[config.mk]
export PLATFORM = asap7
export DESIGN_NAME = pipe_stage_reg_flat
export DESIGN_NICKNAME = d
export VERILOG_FILES = /design/src/rtl/pipe_stage_reg_if.sv /design/src/rtl/pipe_stage_reg.sv /design/src/flat_wrapper.sv
export SDC_FILE = /design/constraint.sdc
export NUM_CORES = 1
export LEC_CHECK = 0
export BUFFER_PORTS_ARGS = -buffer_cell BUFx2_ASAP7_75t_R
export CAP_MARGIN = 15
export CORE_AREA = 1 1 17.4 24.1
export CORNER = BC
export DETAILED_ROUTE_END_ITERATION = 16
export DIE_AREA = 0 0 18.4 25.1
export HOLD_SLACK_MARGIN = 8.0
export PLACE_DENSITY = 0.61
export RECOVER_POWER = 25
export SYNTH_ARGS = -nofsm -noshare
export SYNTH_HDL_FRONTEND = slang
export SYNTH_SLANG_ARGS = --single-unit
[constraint.sdc]
# times in ps, capacitances in fF
create_clock -name clk -period 255 [get_ports clk]
set_clock_uncertainty 20 [all_clocks]
set_input_delay 25.5 -clock clk [delete_from_list [all_inputs] [get_ports clk]]
set_output_delay 25.5 -clock clk [all_outputs]
set_load 2 [all_outputs]
[src/rtl/pipe_stage_reg_if.sv]
// Valid/ready handshake bundle between two pipeline stages.
// The stage register uses the slave view; its environment uses the master view.
interface pipe_stage_reg_if #(
   parameter int DATA_W = 160,
   parameter int CTRL_W = 25
);
   logic              inValid;
   logic              inReady;
   logic [DATA_W-1:0] inData;
   logic [CTRL_W-1:0] inCtrl;
   logic              outValid;
   logic              outReady;
   logic [DATA_W-1:0] outData;
   logic [CTRL_W-1:0] outCtrl;

   modport master (
      output inValid, inData, inCtrl, outReady,
      input  inReady, outValid, outData, outCtrl
   );

   modport slave (
      input  inValid, inData, inCtrl, outReady,
      output inReady, outValid, outData, outCtrl
   );
endinterface

[src/rtl/pipe_stage_reg.sv]
// Generic pipeline stage register with valid/ready handshake, flush and stall counter.
// Define PIPE_SKID_EN to add a skid entry so that inReady comes straight from a flop.
module pipe_stage_reg #(
   parameter int DATA_W = 160,
   parameter int CTRL_W = 25,
   parameter int CNT_W  = 16
) (
   input  logic             clk,
   input  logic             resetN,
   pipe_stage_reg_if.slave  bus,
   input  logic             flush,
   output logic [CNT_W-1:0] stallCount
);
   localparam logic [CNT_W-1:0] CNT_MAX = {CNT_W{1'b1}};
   localparam logic [CNT_W-1:0] CNT_ONE = {{(CNT_W-1){1'b0}}, 1'b1};

   logic              main_valid_r;
   logic [DATA_W-1:0] main_data_r;
   logic [CTRL_W-1:0] main_ctrl_r;
   logic [CNT_W-1:0]  stall_cnt_r;

   logic              main_valid_s;
   logic [DATA_W-1:0] main_data_s;
   logic [CTRL_W-1:0] main_ctrl_s;
   logic              drain_s;
   logic              in_ready_s;
   logic              in_xfer_s;

   assign drain_s      = !main_valid_r || bus.outReady;
   assign in_xfer_s    = bus.inValid && in_ready_s;
   assign bus.inReady  = in_ready_s;
   assign bus.outValid = main_valid_r;
   assign bus.outData  = main_data_r;
   assign bus.outCtrl  = main_ctrl_r;
   assign stallCount   = stall_cnt_r;

`ifdef PIPE_SKID_EN
   logic              skid_valid_r;
   logic [DATA_W-1:0] skid_data_r;
   logic [CTRL_W-1:0] skid_ctrl_r;
   logic              in_ready_r;
   logic              skid_valid_s;
   logic [DATA_W-1:0] skid_data_s;
   logic [CTRL_W-1:0] skid_ctrl_s;

   assign in_ready_s = in_ready_r;

   // Next-state selection for main and skid entries; skid always drains first.
   always_comb begin
      main_valid_s = main_valid_r;
      main_data_s  = main_data_r;
      main_ctrl_s  = main_ctrl_r;
      skid_valid_s = skid_valid_r;
      skid_data_s  = skid_data_r;
      skid_ctrl_s  = skid_ctrl_r;
      if (flush) begin
         main_valid_s = 1'b0;
         main_ctrl_s  = {CTRL_W{1'b0}};
         skid_valid_s = 1'b0;
      end else if (drain_s) begin
         if (skid_valid_r) begin
            main_valid_s = 1'b1;
            main_data_s  = skid_data_r;
            main_ctrl_s  = skid_ctrl_r;
            skid_valid_s = 1'b0;
         end else if (in_xfer_s) begin
            main_valid_s = 1'b1;
            main_data_s  = bus.inData;
            main_ctrl_s  = bus.inCtrl;
         end else begin
            main_valid_s = 1'b0;
            main_ctrl_s  = {CTRL_W{1'b0}};
         end
      end else begin
         if (in_xfer_s) begin
            skid_valid_s = 1'b1;
            skid_data_s  = bus.inData;
            skid_ctrl_s  = bus.inCtrl;
         end else begin
            skid_valid_s = skid_valid_r;
         end
      end
   end

   // Stage state registers; inReady is registered from the next skid occupancy.
   always_ff @(posedge clk) begin
      if (!resetN) begin
         main_valid_r <= 1'b0;
         main_data_r  <= {DATA_W{1'b0}};
         main_ctrl_r  <= {CTRL_W{1'b0}};
         skid_valid_r <= 1'b0;
         skid_data_r  <= {DATA_W{1'b0}};
         skid_ctrl_r  <= {CTRL_W{1'b0}};
         in_ready_r   <= 1'b0;
      end else begin
         main_valid_r <= main_valid_s;
         main_data_r  <= main_data_s;
         main_ctrl_r  <= main_ctrl_s;
         skid_valid_r <= skid_valid_s;
         skid_data_r  <= skid_data_s;
         skid_ctrl_r  <= skid_ctrl_s;
         in_ready_r   <= !skid_valid_s;
      end
   end
`else
   assign in_ready_s = resetN && drain_s;

   // Next-state selection for the single main entry.
   always_comb begin
      main_valid_s = main_valid_r;
      main_data_s  = main_data_r;
      main_ctrl_s  = main_ctrl_r;
      if (flush) begin
         main_valid_s = 1'b0;
         main_ctrl_s  = {CTRL_W{1'b0}};
      end else if (drain_s) begin
         if (in_xfer_s) begin
            main_valid_s = 1'b1;
            main_data_s  = bus.inData;
            main_ctrl_s  = bus.inCtrl;
         end else begin
            main_valid_s = 1'b0;
            main_ctrl_s  = {CTRL_W{1'b0}};
         end
      end else begin
         main_valid_s = main_valid_r;
      end
   end

   // Stage state registers.
   always_ff @(posedge clk) begin
      if (!resetN) begin
         main_valid_r <= 1'b0;
         main_data_r  <= {DATA_W{1'b0}};
         main_ctrl_r  <= {CTRL_W{1'b0}};
      end else begin
         main_valid_r <= main_valid_s;
         main_data_r  <= main_data_s;
         main_ctrl_r  <= main_ctrl_s;
      end
   end
`endif

   // Saturating count of stalled cycles; flush does not touch it.
   always_ff @(posedge clk) begin
      if (!resetN) begin
         stall_cnt_r <= {CNT_W{1'b0}};
      end else if (main_valid_r && !bus.outReady && (stall_cnt_r != CNT_MAX)) begin
         stall_cnt_r <= stall_cnt_r + CNT_ONE;
      end else begin
         stall_cnt_r <= stall_cnt_r;
      end
   end
endmodule

[src/flat_wrapper.sv]
// flat-port wrapper written by rule: the top's interface ports become plain ports
module pipe_stage_reg_flat 
#(
   parameter int DATA_W = 160,
   parameter int CTRL_W = 25,
   parameter int CNT_W  = 16
)
  (clk, resetN, flush, stallCount, bus_inValid, bus_inData, bus_inCtrl, bus_outReady, bus_inReady, bus_outValid, bus_outData, bus_outCtrl);
  pipe_stage_reg_if #(.DATA_W(DATA_W), .CTRL_W(CTRL_W)) bus_i ();
  input  logic clk;
  input  logic resetN;
  input  logic flush;
  output logic [CNT_W-1:0] stallCount;
  input wire logic [$bits(bus_i.inValid)-1:0] bus_inValid;
  input wire logic [$bits(bus_i.inData)-1:0] bus_inData;
  input wire logic [$bits(bus_i.inCtrl)-1:0] bus_inCtrl;
  input wire logic [$bits(bus_i.outReady)-1:0] bus_outReady;
  output wire logic [$bits(bus_i.inReady)-1:0] bus_inReady;
  output wire logic [$bits(bus_i.outValid)-1:0] bus_outValid;
  output wire logic [$bits(bus_i.outData)-1:0] bus_outData;
  output wire logic [$bits(bus_i.outCtrl)-1:0] bus_outCtrl;
  assign bus_i.inValid = bus_inValid;
  assign bus_i.inData = bus_inData;
  assign bus_i.inCtrl = bus_inCtrl;
  assign bus_i.outReady = bus_outReady;
  assign bus_inReady = bus_i.inReady;
  assign bus_outValid = bus_i.outValid;
  assign bus_outData = bus_i.outData;
  assign bus_outCtrl = bus_i.outCtrl;
  pipe_stage_reg #(.DATA_W(DATA_W), .CTRL_W(CTRL_W), .CNT_W(CNT_W)) u_core (.clk(clk), .resetN(resetN), .bus(bus_i), .flush(flush), .stallCount(stallCount));
endmodule
==> results.toml, run 1 <==
[die]
die-area_um2 = 462
die_w_um = 18.4
start_util_pct = 31.6
ios = 393
rows = 85
die_height_um = 25.1
core_um2 = 376

[run_status]
status = "finished, violations left"
violations = "negative hold slack, negative setup slack"

[synthesis]
ys_seq_elements = 202
synth-adder-area-share_pct = 0
synth_flop_cell = "DFFHQNx1"
synth_most_common_cell = "INVx1"
yosysWarnings = 1
synth_common_cells = "204 x INVx1, 202 x DFFHQNx1, 165 x AO21x1"
syn_nets = 1111
yosys-top-cells-area = "DFFHQNx1 50%, OA211x2 16%, AO21x1 12%"
synth_compound_area_share_pct = 31.5
synthCells = 921
synth_comb_area_leader = "compound AO/OA/AOI/OAI gates"
synth_top_area_cell = "DFFHQNx1"
yosysSeqAreaShare_pct = 49.6
yosys.area_share.simple_pct = 5.66
postSynthAreaPerCell_um2 = 0.129
ys_types = 32
netlist.area_leader.share_pct = 49.6
async_reset_ff_share_pct = 0
netlist_area_um2 = 119
synth-xor-area-share_pct = 0.565

[detailed_routing]
viasPerCell = 6.21
drc_errors = 0
ant_nets = 0
first_iter_violations = 345
firstDrtPassIters = 4
post_drt_wl_per_cell_um = 1.95
wl_um = 4050
vias = 12900

[power]
cellPowerDensity_nw_per_um2 = 14500
p_total_w = 0.00290
vdd.ir_drop.worst_uv = 13100
p_leak_nw = 129

[setup_path]
critical_path.top_delay_family = "simple AND/OR/NAND/NOR gates"
critical_path.startpoint_type = "flip-flop"
worstSetupEndpointType = "flip-flop"
max_stage_delay_ps = 49
required_ps = 290
arrival_ps = 299
r2r_end = "u_core.bus.outData[41]$_SDFFE_PN0P_"
reg2reg_from = "u_core.bus.outValid$_SDFFE_PP0P_"
crit_buf_inv = 2
crit_slowest_cell = "DFFHQNx1"
path_class = "reg2reg"
crit_path_frequent_cell = "NOR2x2"
cp_cell_sequence = "NOR2x2 > NOR2x2 > AND2x4 > NAND2x2 > BUFx6f > OA211x2 > BUFx2"
rrSetupSlack_ps = -9
rr_worst_depth = 7
cp_max_fo = 59

[timing]
hold_viol = 18
period_needed_ps = 264
fmax_ghz = 3.79
fin_ws_ps = -8.93
setup_violations = 43
hold_slack_ps = -13.4
drv_slew = 0
tightest_slew_ps = 198
period_share_pct = 104
tns_ps = -222
slew_headroom_pct = 38.2

[cells_and_area]
syn_to_final_growth_pct = 68.6
nets = 2092
antenna_cells = 0
final_cell_area_um2 = 200
drive_above_1_share_pct = 67.0

[clock_network]
cts_max_level = 1
cts_sinks = 202
cts_tree = "done"
clk_pin_slew_ps = 18
cts_buffers = 12
cts_setup_buffers = 0
clock_latency_ps = 60
cts-root-buf = "BUFx8"
clockBufferDepth = 3
cts-resized-gates = 0

[min_path]
hold_path.class = "in2reg"
worstHoldEndpoint = "u_core.bus.outData[100]$_SDFFE_PN0P_"
min_path_cells = 4
min_from = "bus_inData[100]"

[global_route]
grtUsageTotal_pct = 8.85
grt_pass1_wl_um = 5430
grt_max_degree = 129
grt-ovfl-total = 0
grt_pass1_vias = 10500

[placement]
place_hpwl_um = 2350
place_ws_ps = 31.3
placed_area_um2 = 148
gp_congestion = 0.569
io_buffers = 392

[job]
drv_cap = 0
## registers in the layout, indices dropped and copies added (netlist names)
signal and cells:
u_core.bus.outData 160, u_core.stallCount 16, u_core.bus.outValid 1, u_core.bus.outCtrl 25
## power by group
group	switching (W)	leakage [nW]	total, W	internal, W
sequential	0.0000155	33.1	0.00128	0.00126
combinational	0.000250	90.4	0.000620	0.000370
clock	0.000433	5.08	0.000998	0.000565
total	0.000698	129	0.00290	0.00220
## metal layers
| layer | vias up | global-route usage, % | wire, um |
|---|---|---|---|
| M4 | 202 | 4.34 | 509 |
| M5 | 2 | 3.40 | 182 |
| M6 | 2 | 0 | 1 |
| M1 | 5048 | - | - |
| M3 | 1006 | 17.2 | 2010 |
| M2 | 6635 | 18.5 | 1340 |
| M7 | - | 0 | 4 |
## kinds of logic after synthesis
group | count (synthesis)
DFF | 202
buffers and inverters | 285
AOI/OAI and AO/OA | 361
and+or+nand+nor | 69
xor gates and xnor gates | 4
## worst reg2reg max path, stage by stage (launching register included)
cell and delay (ps):
DFFHQNx1 49, NOR2x2 17, NOR2x2 11, AND2x4 22, NAND2x2 16, BUFx6f 19
OA211x2 89, BUFx2 16
## cell type report
class                   count  area [um^2]
inverters                 204         8.95
repair buffers           1048         77.3
clock buffers              19         5.15
fillers                  1654          175
multi-input cells         434         44.8
well taps                 170         4.96
flip-flops and latches    202         58.9
## worst max path at each step
stage,startpoint,endpoint,slack [ps],cells past startpoint
after floorplan,u_core.bus.outValid$_SDFFE_PP0P_,u_core.stallCount[10]$_SDFFE_PN0P_,37,5
final,u_core.bus.outValid$_SDFFE_PP0P_,u_core.bus.outData[41]$_SDFFE_PN0P_,-9,7
after global routing,u_core.bus.outValid$_SDFFE_PP0P_,u_core.bus.outData[54]$_SDFFE_PN0P_,-18,7
after CTS,u_core.bus.outValid$_SDFFE_PP0P_,bus_inReady,15,4
after detailed placement,u_core.bus.outValid$_SDFFE_PP0P_,u_core.stallCount[10]$_SDFFE_PN0P_,31,5
after global placement,u_core.bus.outValid$_SDFFE_PP0P_,u_core.stallCount[10]$_SDFFE_PN0P_,33,5
## metrics by stage
step / instances / hold WS (ps) / utilization (%)
2_1_floorplan: 921 / 13.2 / -
3_3_place_gp: 1420 / 19.3 / 39.5
3_5_place_dp: 1420 / 19.9 / 39.5
4_1_cts: 1730 / -38.1 / 46.6
5_1_grt: 2077 / -14.2 / 53.3
6_report: 2077 / -13.4 / 53.3
## cell usage in the layout (no fill, tap or decap)
cell,instances
AND2x2,30
XNOR2x2,2
OAI22x1,1
AND2x4,1
AND3x1,7
NAND2x1,3
AND3x2,2
AO31x2,1
BUFx16f,10
INVx3,1
OA211x2,161
BUFx4f,2
OR4x2,2
NOR3x1,2
OR2x2,2
BUFx6f,6
OR3x1,6
BUFx8,3
OR3x4,2
OAI21x1,6
NAND2x2,1
AOI21x1,1
OR4x1,5
XNOR2x1,2
AO32x1,25
NOR2x1,1
DFFHQNx1,202
BUFx2,1032
AO21x1,165
BUFx3,10
NOR2x2,2
OR3x2,2
BUFx24,3
OA21x2,1
OR2x4,1
BUFx12,1
INVx1,203
## what timing repair did
item | CTS | global route
endpoints found under the setup margin | 0 | 42
hold buffers | 291 | 347
hold endpoints to repair | 201 | 200
(Power assumes the default switching activity.)
==> run 2, diff against run 1 <==
- CORE_AREA: 1 1 17.4 24.1 -> 1 1 16.3 22.5
- DIE_AREA: 0 0 18.4 25.1 -> 0 0 17.3 23.5
- PLACE_DENSITY: 0.61 -> 0.67
==> run 2 against run 1 <==
  * The run ends with negative hold slack unresolved
  * Largest power group unchanged
  * Register-to-register slack gained 20 ps
  * Final cell count is 0.58% lower
  * Largest cell class unchanged
  * First-iteration DRC count decreased by 27%
  * Sequential power about the same
  * Combinational power is essentially flat
==> results.toml, run 2 (synthesis results as in run 1) <==
[run_status]
status = "finished, violations left"
violations = "negative hold slack"

[clock_network]
cts_sinks = 202
cts-root-buf = "BUFx8"
cts_buffers = 12
clk_pin_slew_ps = 14
cts_setup_buffers = 0
postCtsHoldBufs = 289
cts_max_level = 1
clockBufferDepth = 3
cts-resized-gates = 0
clock_latency_ps = 60
cts_tree = "done"

[setup_path]
reg2reg_from = "u_core.bus.outValid$_SDFFE_PP0P_"
arrival_ps = 278
required_ps = 289
crit_start = "u_core.bus.outValid$_SDFFE_PP0P_"
rrSetupSlack_ps = 11
critPathCapture = "u_core.bus.outData[79]$_SDFFE_PN0P_"
critical_path.startpoint_type = "flip-flop"
rr_worst_depth = 7
cp_max_fo = 49
worstSetupEndpointType = "flip-flop"
path_class = "reg2reg"
r2r_end = "u_core.bus.outData[79]$_SDFFE_PN0P_"

[timing]
drv_slew = 0
tightest_slew_ps = 143
period_needed_ps = 244
tns_ps = 0
slew_headroom_pct = 55.4
rsz0062_at_grt = "no"
period_share_pct = 95.8
fmax_ghz = 4.09
hold_viol = 18
setup_violations = 0
hold_slack_ps = -11.2

[power]
clkPwrFrac_pct = 33.4
p_leak_nw = 129
vdd.ir_drop.worst_uv = 9130
combinationalPowerShare_pct = 21.7
seqPwrFrac_pct = 44.9
p_sw_w = 0.000685
p_int_w = 0.00217
cellPowerDensity_nw_per_um2 = 14300
netSwitchingFraction_pct = 24.0

[placement]
io_buffers = 392
placed_area_um2 = 148
gp_congestion = 0.558
place_hpwl_um = 2320

[min_path]
hold_path.class = "in2reg"

[global_route]
grt-ovfl-total = 0
grt_max_degree = 84
grt_pass1_wl_um = 5360
grt_pass1_vias = 10600
grtUsageTotal_pct = 9.90

[cells_and_area]
nets = 2092
largest_reg_flops = 160
final_cell_mix = "1029 x BUFx2, 203 x INVx1, 202 x DFFHQNx1"
antenna_cells = 0
layout_commonest_cell = "BUFx2"
final_cell_area_um2 = 200
drive_above_1_share_pct = 67.0
syn_to_final_growth_pct = 68.2

[die]
core_um2 = 325
die-area_um2 = 407
ios = 393
rows = 79
die_w_um = 17.3
start_util_pct = 36.5
die_height_um = 23.5

[detailed_routing]
wl_um = 4040
ant_nets = 0
first_iter_violations = 252
post_drt_wl_per_cell_um = 1.96
wl_m2_um = 1320
route.m4.wl_um = 514
viasPerCell = 6.28
drc_errors = 0
firstDrtPassIters = 5
vias = 13000
route.m3.wl_um = 1990

[job]
drv_cap = 0
run 2: cell count changes in the layout (fill, tap and decap cells not counted):
cell	delta
BUFx3	+4
BUFx2	-3
BUFx12	+1
BUFx24	-1
BUFx4f	-1
run 2: final cells by class:
class | count | area (um^2)
Fill cell | 1346 | 125
Sequential cell | 202 | 58.9
Inverter | 204 | 8.95
Tap cell | 158 | 4.61
Timing Repair Buffer | 1048 | 77.4
Multi-Input combinational cell | 434 | 44.8
Clock buffer | 19 | 4.90
run 2: power groups by stage:
stage | clock [W] | combinational (W) | sequential [W]
after CTS | 0.000964 | 0.000501 | 0.00128
after detailed placement | 0 | 0.000404 | 0.00132
final | 0.000953 | 0.000619 | 0.00128
after global routing | 0.000988 | 0.000643 | 0.00128
after global placement | 0 | 0.000402 | 0.00132
after floorplan | 0 | 0.000263 | 0.00132
run 2: how the worst min path moves through the flow:
stage,slack (ps),endpoint,startpoint,depth (start not counted)
2_1_floorplan,13,u_core.stallCount[15]$_SDFFE_PN0P_,resetN,2
3_3_place_gp,18,u_core.stallCount[15]$_SDFFE_PN0P_,u_core.stallCount[15]$_SDFFE_PN0P_,1
3_5_place_dp,19,u_core.stallCount[15]$_SDFFE_PN0P_,u_core.stallCount[15]$_SDFFE_PN0P_,1
4_1_cts,-37,u_core.bus.outData[97]$_SDFFE_PN0P_,bus_inData[97],2
5_1_grt,-15,u_core.bus.outData[68]$_SDFFE_PN0P_,bus_inData[68],4
6_report,-11,u_core.bus.outData[68]$_SDFFE_PN0P_,bus_inData[68],4
run 2: worst max-delay path, stage by stage (launching register included):
cell,delay (ps)
DFFHQNx1,49
NOR2x2,16
NOR2x2,10
AND2x4,20
NAND2x2,15
BUFx6f,22
OA211x2,40
BUFx2,15
run 2: metal layers:
metal / GRT usage, % / vias to the layer above / share of wire [%]
M7: 0 / - / 0
M3: 19.4 / 1054 / 49
M1: - / 5049 / -
M6: 0 / 0 / 0
M5: 4.03 / 0 / 5.3
M4: 4.39 / 217 / 13
M2: 20.9 / 6643 / 33
run 2: per-stage QoR:
stage          hold WS (ps)  worst slack [ps]  instances  utilization, %  total power (W)
3_3_place_gp           18.0              32.6       1412            45.7          0.00172
5_1_grt               -14.6              7.23       2065            61.4          0.00291
4_1_cts               -37.4              15.8       1720            53.7          0.00275
2_1_floorplan          13.2              37.4        921               -          0.00158
3_5_place_dp           19.3              31.8       1412            45.7          0.00172
6_report              -11.2              10.7       2065            61.4          0.00285
